`src/rtl/adder_share_pkg.sv`:
```
// Shared types and clamp limits for the time-shared 4-bit adder arbiter.
package adder_share_pkg;

    typedef enum logic [1:0] {
        IDLE = 2'd0,
        EXEC = 2'd1,
        RESP = 2'd2
    } state_t;

    localparam logic signed [3:0] SAT_MAX = 4'sd7;
    localparam logic signed [3:0] SAT_MIN = -4'sd8;

endpackage

```
`src/rtl/signed_adder_4bit.sv`:
```
// 4-bit two's-complement ripple adder exposing carry into and out of the sign bit.
// Latency: purely combinational.
// Backpressure: none, the caller holds operands as long as it needs the result.
module signed_adder_4bit (
    input  logic [3:0] a,
    input  logic [3:0] b,
    input  logic       cin,
    output logic [3:0] sum,
    output logic       c3,
    output logic       cout
);

    always_comb begin : ripple
        logic carry;
        carry = cin;
        sum   = '0;
        c3    = 1'b0;
        for (int i = 0; i < 4; i++) begin
            if (i == 3) begin
                c3 = carry;
            end
            sum[i] = a[i] ^ b[i] ^ carry;
            carry  = (a[i] & b[i]) | (carry & (a[i] ^ b[i]));
        end
        cout = carry;
    end

endmodule

```
`src/rtl/adder_share_arbiter.sv`:
```
// Round-robin share of one signed 4-bit adder among N_REQ requesters, one op in flight.
// Latency: grant edge -> rsp_valid one cycle later; one op per 3 cycles at full rate.
// Backpressure: rsp_ready low parks the FSM in RESP with the response held; no grants meanwhile.
module adder_share_arbiter
    import adder_share_pkg::*;
#(
    parameter int N_REQ    = 4,
    parameter int ID_W     = 2,
    parameter int SATURATE = 0
) (
    input  logic               clk,
    input  logic               rst_n,
    input  logic [N_REQ-1:0]   req,
    input  logic [4*N_REQ-1:0] a_in,
    input  logic [4*N_REQ-1:0] b_in,
    output logic [N_REQ-1:0]   gnt,
    output logic               busy,
    output logic               rsp_valid,
    input  logic               rsp_ready,
    output logic [ID_W-1:0]    rsp_id,
    output logic [3:0]         rsp_sum,
    output logic               rsp_ovf
);

    state_t          state;
    logic [ID_W-1:0] rr_ptr;
    logic [ID_W-1:0] op_id;
    logic [ID_W-1:0] win;
    logic [3:0]      op_a;
    logic [3:0]      op_b;
    logic [3:0]      sel_a;
    logic [3:0]      sel_b;
    logic [3:0]      add_sum;
    logic [3:0]      res_sum;
    logic            add_c3;
    logic            add_cout;
    logic            add_ovf;

    // Lowest requester at or above ptr wins; otherwise the lowest one overall (wrap).
    function automatic logic [ID_W-1:0] rr_pick(input logic [N_REQ-1:0] r,
                                                input logic [ID_W-1:0]  ptr);
        logic [ID_W-1:0] w;
        w = '0;
        for (int i = N_REQ - 1; i >= 0; i--) begin
            if (r[i]) begin
                w = ID_W'(i);
            end
        end
        for (int i = N_REQ - 1; i >= 0; i--) begin
            if (r[i] && (i >= int'(ptr))) begin
                w = ID_W'(i);
            end
        end
        return w;
    endfunction

    always_comb begin
        win   = rr_pick(req, rr_ptr);
        gnt   = '0;
        sel_a = '0;
        sel_b = '0;
        for (int i = 0; i < N_REQ; i++) begin
            if (win == ID_W'(i)) begin
                sel_a = a_in[4*i +: 4];
                sel_b = b_in[4*i +: 4];
                if (rst_n && (state == IDLE) && (|req)) begin
                    gnt[i] = 1'b1;
                end
            end
        end
    end

    signed_adder_4bit u_adder (
        .a    (op_a),
        .b    (op_b),
        .cin  (1'b0),
        .sum  (add_sum),
        .c3   (add_c3),
        .cout (add_cout)
    );

    assign add_ovf = add_c3 ^ add_cout;
    // Overflow only happens with equal operand signs, so A's sign picks the rail.
    assign res_sum = ((SATURATE != 0) && add_ovf) ? (op_a[3] ? SAT_MIN : SAT_MAX) : add_sum;
    assign busy    = (state != IDLE);

    always_ff @(posedge clk or negedge rst_n) begin
        if (!rst_n) begin
            state     <= IDLE;
            rr_ptr    <= '0;
            op_a      <= '0;
            op_b      <= '0;
            op_id     <= '0;
            rsp_valid <= 1'b0;
            rsp_id    <= '0;
            rsp_sum   <= '0;
            rsp_ovf   <= 1'b0;
        end else begin
            case (state)
                IDLE: begin
                    if (|req) begin
                        op_a   <= sel_a;
                        op_b   <= sel_b;
                        op_id  <= win;
                        rr_ptr <= (win == ID_W'(N_REQ - 1)) ? '0 : win + ID_W'(1);
                        state  <= EXEC;
                    end
                end
                EXEC: begin
                    rsp_sum   <= res_sum;
                    rsp_ovf   <= add_ovf;
                    rsp_id    <= op_id;
                    rsp_valid <= 1'b1;
                    state     <= RESP;
                end
                RESP: begin
                    if (rsp_ready) begin
                        rsp_valid <= 1'b0;
                        state     <= IDLE;
                    end
                end
                default: state <= IDLE;
            endcase
        end
    end

endmodule

```
`config.mk`:
```
export PLATFORM = ihp-sg13g2
export DESIGN_NAME = adder_share_arbiter
export DESIGN_NICKNAME = d
export VERILOG_FILES = /design/src/rtl/adder_share_pkg.sv /design/src/rtl/signed_adder_4bit.sv /design/src/rtl/adder_share_arbiter.sv
export SDC_FILE = /design/constraint.sdc
export NUM_CORES = 1
export LEC_CHECK = 0
export BUFFER_PORTS_ARGS = -buffer_cell sg13g2_buf_2
export CORE_MARGIN = 35
export CORE_UTILIZATION = 46
export DETAILED_ROUTE_END_ITERATION = 8
export PLACE_DENSITY = 0.87
export SLEW_MARGIN = 25
export SYNTH_ARGS = -nofsm -noshare
export SYNTH_HDL_FRONTEND = slang
export SYNTH_SLANG_ARGS = --single-unit
```
`constraint.sdc`:
```
create_clock -name clk -period 1 [get_ports clk]
set_clock_uncertainty 0.05 [all_clocks]
set_input_delay 0 -clock clk [delete_from_list [all_inputs] [get_ports clk]]
set_output_delay 0 -clock clk [all_outputs]
set_load 0.1 [all_outputs]
```
==> results of run 1 <==
==> per-stage QoR <==
step           hold slack (ns)  setup slack, ns  TNS (ns)  total power [mW]  utilization (%)
6_report                0.0107           -0.268     -2.87              5.49             81.7
5_1_grt                0.00877           -0.302     -3.64              5.71             81.7
4_1_cts                0.00105           -0.152     -1.13              5.02             78.4
3_5_place_dp             0.118          -0.0728    -0.417              4.43             64.8
3_3_place_gp             0.117          -0.0540    -0.265              4.34             64.8
2_1_floorplan           0.0311           -0.174     -1.50              3.72                -
==> sequential cells by signal, summed over array words and instances (netlist names) <==
| register | count |
|---|---|
| op_a | 4 |
| op_b | 4 |
| op_id | 2 |
| rr_ptr | 2 |
| rsp_id | 2 |
| rsp_ovf | 1 |
| rsp_sum | 4 |
| rsp_valid | 1 |
| state | 2 |
==> power by group <==
group          internal, mW  switching (mW)
clock network         0.202           0.213
logic                  1.28            1.77
registers              1.81           0.214
total                  3.29            2.20
==> kinds of logic (layout without fill, tap and decap cells) <==
family          Yosys count  in the layout  synth area share, %
buf+inv                  23            152                 9.26
flops                    22             22                 46.2
mux                       3              3                 2.33
simple gates             31             31                 12.1
compound gates           53             53                 25.7
xor+xnor                  7              7                 4.36
==> final cells by class <==
cell class	count	area [um^2]	share of cell area, %
Multi-Input combinational cell	94	1100	27.9
Sequential cell	22	1090	27.5
Clock buffer	6	79.8	2.02
Clock inverter	2	10.9	0.276
Inverter	16	123	3.12
Timing Repair Buffer	128	1550	39.2
==> path summary, 6_finish.rpt <==
| check | from | to |
|---|---|---|
| setup / recovery | rr_ptr[1]$_DFFE_PN0P_ | op_b[2]$_DFFE_PN0P_ |
| hold / removal | a_in[8] | op_a[0]$_DFFE_PN0P_ |
| setup reg to reg | rr_ptr[1]$_DFFE_PN0P_ | op_b[2]$_DFFE_PN0P_ |
| hold reg to reg | rsp_sum[1]$_DFFE_PN0P_ | rsp_sum[1]$_DFFE_PN0P_ |
| max in group asynchronous | rst_n | op_b[1]$_DFFE_PN0P_ |
| min in group asynchronous | rst_n | rsp_ovf$_DFFE_PN0P_ |
==> cells in the final DEF, fill, tap and decap left out, types with 5 or more instances in the layout <==
| cell | n |
|---|---|
| buf_2 | 56 |
| buf_1 | 32 |
| dlygate4sd3_1 | 28 |
| a22oi_1 | 17 |
| dfrbpq_1 | 17 |
| a221oi_1 | 13 |
| inv_1 | 12 |
| o21ai_1 | 11 |
| nand2_1 | 9 |
| buf_4 | 9 |
| a21oi_1 | 6 |
| xnor2_1 | 6 |
| dfrbpq_2 | 5 |
| buf_8 | 5 |
==> worst min-delay path, delay by kind of cell <==
family | cells | cell delay [ns]
buffers and inverters | 1 | 0.06
AO/OA/AOI/OAI | 2 | 0.17
==> layer usage <==
layer / global-route usage [%] / wire length [um] / part of all wire [%]
Metal3: 7.65 / 3450 / 36
Metal2: 15.9 / 4500 / 47
Metal4: 1.22 / 1580 / 17
Metal5: 0 / 3 / 0.031
==> timing repair <==
item                                    4_1_cts  5_1_grt
gates resized for setup                       9       16
endpoints found under the setup margin       15       23
pin swaps                                     8        8
setup buffers                                10       10
hold endpoints to repair                     11        0
hold buffers                                 28        0
==> results.toml, run 1 <==
[die]
die_h_um = 141
dieArea_um2 = 19900
io_pins = 52
num_rows = 18
die_w_um = 141
initial_core_util_pct = 48.3
core_area_um2 = 4830
n_tap_cell = 0

[timing]
fmax_ghz = 0.788
setup_viol = 16
period_minus_slack_ns = 1.27
drv_fanout = 0
period_share_pct = 127
rsz0062_at_grt = "yes"
maxSlewViolCount = 0
slew_headroom_pct = 90.2
hold_viol = 0
fin_ws_ns = -0.268
tightest_slew_ns = 0.245

[min_path]
hp-class = "input port to flip-flop"
holdPathStages = 3

[critical_path]
crit_family = "compound AO/OA/AOI/OAI gates"
critical_path_buf_inv_count = 2
cp_slowest_cell = "a221oi_1"
cp_slowest_stage_delay_ns = 0.25
timing.critical_path.from_type = "flip-flop"
crit_chain = "buf_2 > o21ai_1 > a221oi_1 > buf_2 > a221oi_1 > a22oi_1"
reg2regPathDepth = 6
cp.depth = 6
crit_fanout = 8
worstSetupEndpointType = "flip-flop"
required_ns = 1.01
critPathKind = "flip-flop to flip-flop"
r2r_setup_slack_ns = -0.27
critPathArrivalTime_ns = 1.28

[route]
drt_iter0_drc = 119
via_count = 1827
vias_per_cell = 6.82
wl_per_cell_um = 35.6
detail-route-antenna-nets = 0
drt-total-wl_um = 9530
drc = 0
first_pass_iters = 4

[cells_and_area]
syn_to_final_growth_pct = 69.3
antennaDiodeCount = 0
drive_gt1_share_pct = 38.1
final_cell_area_um2 = 3950
fillerInstances = 156
nets = 306
fin_cells = 268

[synth]
netlist_instances = 139
synth_most_common_cell = "dfrbpq_1"
yosysSeqAreaShare_pct = 46.2
synth_ff_type = "dfrbpq_1"
synth_nets = 178
yosys.area.top_type = "dfrbpq_1"
synth.distinct_cells = 28
synthTopCellsByArea = "dfrbpq_1 (46%), a221oi_1 (8.1%), a22oi_1 (7.9%), o21ai_1 (4.3%), xnor2_1 (3.7%)"
netlist.area_leader.share_pct = 46.2
netlist_area_um2 = 2330
synth_commonest_cells = "dfrbpq_1 (22), a22oi_1 (17), a221oi_1 (13), o21ai_1 (11)"
yosysWarnings = 1
ys_seq_elements = 22
syn_area_per_cell_um2 = 16.8

[placement]
dp.cells = 214
placement.io_buffers = 51
hpwl_um = 5510
postPlaceCellArea_um2 = 3130
place.gp.congestion = 0.507

[global_route]
overflow = 0
grt_usage_pct = 5.93
grt_pass1_vias = 1626
grt_pass1_wl_um = 12700
antenna_found_initial = 0
grt_max_degree = 9

[power_and_ir_drop]
p_leak_nw = 103
power_density_nw_per_um2 = 1390
vdd_ir_drop_max_v = 0.0120

[cts]
cts.sinks = 22
htree_levels = 2
cts_tree = "built"
clock_path_buffers = 2
root_buffer = "buf_4"
clk_latency_ns = 0.19
numCtsBuffers = 5
clk_pin_slew_ns = 0.05

[flow_run]
cap_violations = 0

[outcome]
violations = "setup timing"
status = "complete, but fails checks"
No activity file was read; power rests on OpenSTA's default activity.
==> run 2: changes to the inputs <==
--- a/config.mk
+++ b/config.mk
@@ -14,3 +14,4 @@
 export SYNTH_ARGS = -nofsm -noshare
 export SYNTH_HDL_FRONTEND = slang
 export SYNTH_SLANG_ARGS = --single-unit
+export TNS_END_PERCENT = 5
==> run 2 against run 1 <==
  * The flow still finishes with violations (setup timing)
  * Critical path type is now flip-flop to primary output
  * Largest power group unchanged
  * Power is 7.5% lower
  * Global-route usage is 0.53 points lower
  * Highest routed layer is now Metal4
  * Die area did not move
==> results.toml, run 2 (synthesized netlist as in run 1, its figures left out) <==
[cells_and_area]
final_cell_area_um2 = 3700
multi_input_area_um2 = 1080
drive_gt1_share_pct = 37.3
fillerInstances = 203
reg_top3 = "op_a (4), op_b (4), rsp_sum (4)"
final_cell_mix = "buf_2 (51), buf_1 (24), dlygate4sd3_1 (23), dfrbpq_1 (18), a22oi_1 (17)"
layout_commonest_cell = "buf_2"
antennaDiodeCount = 0
syn_to_final_growth_pct = 58.4
nets = 288
seq_area_um2 = 1090

[die]
io_pins = 52
initial_core_util_pct = 48.3
num_rows = 18
dieArea_um2 = 19900
core_area_um2 = 4830
n_tap_cell = 0
die_h_um = 141
die_w_um = 141

[power_and_ir_drop]
p_comb_share_pct = 53.1
finalPower_mw = 5.08
pwr-share-clk_pct = 7.5
power_switching_mw = 2.00
p_leak_nw = 109
p_sw_share_pct = 39.4
internal-power_mw = 3.08
vdd_ir_drop_max_v = 0.00624
power_density_nw_per_um2 = 1370
p_seq_share_pct = 39.4

[route]
drt-total-wl_um = 8120
via_count = 1563
drc = 0
metal3WireLength_um = 2810
first_pass_iters = 4
wl_metal2_um = 4310
wl_per_cell_um = 32.6
drt_iter0_drc = 155
vias_per_cell = 6.28
detail-route-antenna-nets = 0
top_layer_used = "Metal4"
wl_metal4_um = 1010

[critical_path]
r2r_setup_slack_ns = -0.11
cp_slowest_stage_delay_ns = 0.22
critPathKind = "flip-flop to primary output"
crit_fanout = 6
worstSetupEndpointType = "primary output"
cp_slowest_cell = "dfrbpq_2"
critPathArrivalTime_ns = 1.10
required_ns = 0.95
timing.critical_path.from_type = "flip-flop"
crit_chain = "inv_4 > o21ai_1 > a221oi_1 > buf_2 > nor2b_2 > buf_16"
r2r_start = "rr_ptr[1]$_DFFE_PN0P_"
crit_start = "rr_ptr[1]$_DFFE_PN0P_"

[timing]
hold_viol = 0
tightest_slew_ns = 0.239
rsz0062_at_grt = "yes"
fmax_ghz = 0.869
setup_viol = 14
fin_setup_tns_ns = -1.14
maxSlewViolCount = 0
fin_ws_ns = -0.150
period_share_pct = 115
slew_headroom_pct = 90.5
period_minus_slack_ns = 1.15
drv_fanout = 0

[cts]
clock_path_buffers = 2
numCtsBuffers = 5
clk_latency_ns = 0.19
root_buffer = "buf_4"
clk_pin_slew_ns = 0.05
cts_tree = "built"
htree_levels = 2
cts.sinks = 22

[min_path]
hold_start = "b_in[14]"
hp-class = "input port to flip-flop"

[outcome]
violations = "setup timing"
status = "complete, but fails checks"

[placement]
placement.io_buffers = 51
postPlaceCellArea_um2 = 3130
hpwl_um = 5580
place.gp.congestion = 0.526

[global_route]
overflow = 0
grt_usage_pct = 5.40
grt_pass1_wl_um = 11300
antenna_found_initial = 0
grt_pass1_vias = 1474
grt_max_degree = 9

[flow_run]
cap_violations = 0
run 2: cell count changes in the layout (fill, tap and decap cells not counted), moves of 2 or more:
cell           previous run  this run
dlygate4sd3_1            28        23
buf_8                     5         2
nor3_1                    1         3
nor3_2                    4         2
buf_1                    32        24
buf_2                    56        51
buf_4                     9        11
run 2: path summary, 6_finish.rpt:
kind	to	cells after the start
max in group asynchronous	rsp_sum[0]$_DFFE_PN0P_	2
worst max-delay path	gnt[1]	6
worst min-delay path	op_b[2]$_DFFE_PN0P_	3
worst max register to register	op_b[1]$_DFFE_PN0P_	6
worst min register to register	rsp_sum[3]$_DFFE_PN0P_	2
min in group asynchronous	op_b[1]$_DFFE_PN0P_	2
run 2: critical path, delay by kind of cell (launching register included):
family / cells / cell delay (ns)
AOI/OAI and AO/OA: 2 / 0.25
buffers and inverters: 3 / 0.29
DFF: 1 / 0.22
and+or+nand+nor: 1 / 0.14
run 2: metrics by stage:
stage / hold slack (ns) / util [%] / instances / setup WS (ns)
after CTS: 0.000166 / 76.2 / 249 / -0.138
after floorplan: 0.0311 / - / 139 / -0.174
final: 0.0136 / 76.5 / 249 / -0.150
after global placement: 0.103 / 64.8 / 213 / -0.0564
after detailed placement: 0.115 / 64.8 / 213 / -0.0862
after global routing: 0.00735 / 76.5 / 249 / -0.226
run 2: area by class of cell:
type                       instances  area share, %
multi-input combinational         94           29.3
inverter                          16           3.19
clock inverter                     2          0.295
timing repair buffer             110           35.9
sequential                        22           29.4
clock buffer                       5           1.96
run 2: repair_timing:
action | in CTS | in global routing
resized for setup | 11 | 4
hold buffers | 23 | 0
setup buffers | 6 | 0
pin swaps | 19 | 8
endpoints found under the hold margin | 9 | 0
endpoints found under the setup margin | 15 | 18
run 2: power groups by stage:
stage / Clock (mW) / Sequential [mW] / Combinational [mW]
6_report: 0.382 / 2.00 / 2.70
3_5_place_dp: 0 / 2.00 / 2.45
4_1_cts: 0.388 / 1.99 / 2.62
2_1_floorplan: 0 / 2.47 / 1.26
5_1_grt: 0.424 / 2.03 / 2.84
3_3_place_gp: 0 / 1.97 / 2.39
run 2: routing by layer:
layer,vias to the layer above,track usage [%]
Metal5,-,0
Metal4,0,1.22
Metal1,751,-
Metal3,103,6.73
Metal2,709,14.7
==> run 3: changes to the inputs <==
--- a/config.mk
+++ b/config.mk
@@ -10,6 +10,7 @@
 export CORE_UTILIZATION = 46
 export DETAILED_ROUTE_END_ITERATION = 8
 export PLACE_DENSITY = 0.87
+export SKIP_CTS_REPAIR_TIMING = 1
 export SLEW_MARGIN = 25
 export SYNTH_ARGS = -nofsm -noshare
 export SYNTH_HDL_FRONTEND = slang
==> constraint.sdc (replaced) <==
create_clock -name clk -period 1 [get_ports clk]
set_clock_uncertainty 0.05 [all_clocks]
set_input_delay 0.05 -clock clk [delete_from_list [all_inputs] [get_ports clk]]
set_output_delay 0.05 -clock clk [all_outputs]
set_load 0.1 [all_outputs]
==> run 3 against run 2 <==
  * The flow still finishes with violations (setup timing)
  * Clock-buffer cell count unchanged
  * Via count decreased by 8.1%
  * Critical path depth unchanged
  * Die area unchanged
  * Clock power is 3% lower
  * Combinational power decreased by 4%
  * Final cell count down 8.4%
  * Global-route usage shrank 0.86 points
  * First-iteration DRC count is 36% lower
  * Register-to-register slack worse by 0.05 ns
  * Worst hold slack improved by 0.012 ns
  * Critical path type unchanged
  * Critical endpoint is now gnt[0]
==> results.toml, run 3 (synthesized netlist as in run 1, its figures left out) <==
[placement]
hpwl_um = 5700
postPlaceCellArea_um2 = 3120
dp.cells = 212
place.gp.congestion = 0.528
placement.io_buffers = 51
pre_cts_slack_ns = -0.0927

[critical_path]
crit_chain = "inv_4 > buf_1 > nor4_1 > or3_1 > nor2b_2 > buf_16"
cp_slowest_stage_delay_ns = 0.22
crit_fanout = 5
critPathArrivalTime_ns = 1.17
cp_slowest_cell = "dfrbpq_2"
worstSetupEndpointType = "primary output"
timing.critical_path.from_type = "flip-flop"
critPathKind = "flip-flop to primary output"
required_ns = 0.90

[power_and_ir_drop]
vdd_ir_drop_max_v = 0.00819
power_density_nw_per_um2 = 1490
pwr-share-clk_pct = 7.5
p_seq_share_pct = 40.1
internal-power_mw = 3.02
p_sw_share_pct = 39.1
p_leak_nw = 123
power_switching_mw = 1.94
p_comb_share_pct = 52.4

[cts]
cts.sinks = 22
clock_path_buffers = 2
numCtsBuffers = 5
root_buffer = "buf_4"
htree_levels = 2
clk_pin_slew_ns = 0.04
cts_tree = "built"
clk_latency_ns = 0.19

[die]
io_pins = 52
initial_core_util_pct = 48.3
die_h_um = 141
die_w_um = 141
n_tap_cell = 0
core_area_um2 = 4830
num_rows = 18
dieArea_um2 = 19900

[route]
drt_iter0_drc = 99
vias_per_cell = 6.30
detail-route-antenna-nets = 0
drt-total-wl_um = 7010
drc = 0
wl_per_cell_um = 30.8
first_pass_iters = 4
via_count = 1437

[global_route]
antenna_found_initial = 0
grt_max_degree = 9
grt_pass1_wl_um = 9640
grt_usage_pct = 4.54
grt_pass1_vias = 1354
overflow = 0

[outcome]
violations = "setup timing"
status = "complete, but fails checks"

[cells_and_area]
antennaDiodeCount = 0
drive_gt1_share_pct = 40.4
final_cell_mix = "buf_2 (56), buf_1 (23), dfrbpq_1 (19), a22oi_1 (17), a221oi_1 (13)"
final_cell_area_um2 = 3330
syn_to_final_growth_pct = 42.8
layout_commonest_cell = "buf_2"
fin_cells = 228
utilization_pct = 69.0
reg_top3 = "op_a (4), op_b (4), rsp_sum (4)"
nets = 267

[timing]
slew_headroom_pct = 91.1
setup_viol = 14
period_share_pct = 127
maxSlewViolCount = 0
tightest_slew_ns = 0.223
period_minus_slack_ns = 1.27
hold_viol = 0
rsz0062_at_grt = "yes"
drv_fanout = 0
fin_ws_ns = -0.266
fin_setup_tns_ns = -1.91
fmax_ghz = 0.790

[min_path]
hp-class = "input port to flip-flop"

[flow_run]
cap_violations = 0
==> run 3: per-stage QoR <==
step,power (mW),hold slack (ns)
6_report,4.96,0.0252
5_1_grt,5.20,0.00779
4_1_cts,4.81,-0.0430
3_5_place_dp,4.43,0.157
3_3_place_gp,4.33,0.154
2_1_floorplan,3.73,0.0811
==> run 3: worst max-delay path, delay by kind of cell, from the launching register on <==
family	cells	cell delay [ns]
simple gates	3	0.50
flops	1	0.22
buf+inv	3	0.24
==> run 3: power by group through the flow <==
stage / Clock (mW) / Combinational (mW) / Sequential, mW
floorplan: 0 / 1.26 / 2.47
global placement: 0 / 2.36 / 1.98
detailed placement: 0 / 2.43 / 2.00
CTS: 0.386 / 2.44 / 1.99
global route: 0.414 / 2.76 / 2.02
finish: 0.372 / 2.60 / 1.99
==> run 3: final timing paths <==
kind                       slack (ns)                      to  cells past startpoint                    from
min                              0.03     op_a[3]$_DFFE_PN0P_                      3                 a_in[3]
max reg2reg                     -0.16     op_b[2]$_DFFE_PN0P_                      7   rr_ptr[1]$_DFFE_PN0P_
min reg2reg                      0.23  rsp_sum[2]$_DFFE_PN0P_                      2  rsp_sum[2]$_DFFE_PN0P_
min in group asynchronous        0.05     op_b[1]$_DFFE_PN0P_                      1                   rst_n
max                             -0.27                  gnt[0]                      6   rr_ptr[1]$_DFFE_PN0P_
max in group asynchronous        0.56   rsp_valid$_DFFE_PN0P_                      2                   rst_n
==> run 3: layout make-up <==
type / instances / area (um^2)
clock buffer: 5 / 72.6
clock inverter: 2 / 10.9
fill: 231 / 1500
inverter: 16 / 116
multi-input combinational: 94 / 1070
sequential: 22 / 1080
timing repair buffer: 89 / 982
==> run 3: metal layers <==
| metal | up-vias | wire [um] | track usage (%) |
|---|---|---|---|
| Metal5 | - | 0 | 0 |
| Metal4 | 0 | 297 | 0 |
| Metal3 | 60 | 2620 | 6.41 |
| Metal2 | 671 | 4090 | 12.4 |
| Metal1 | 706 | - | - |
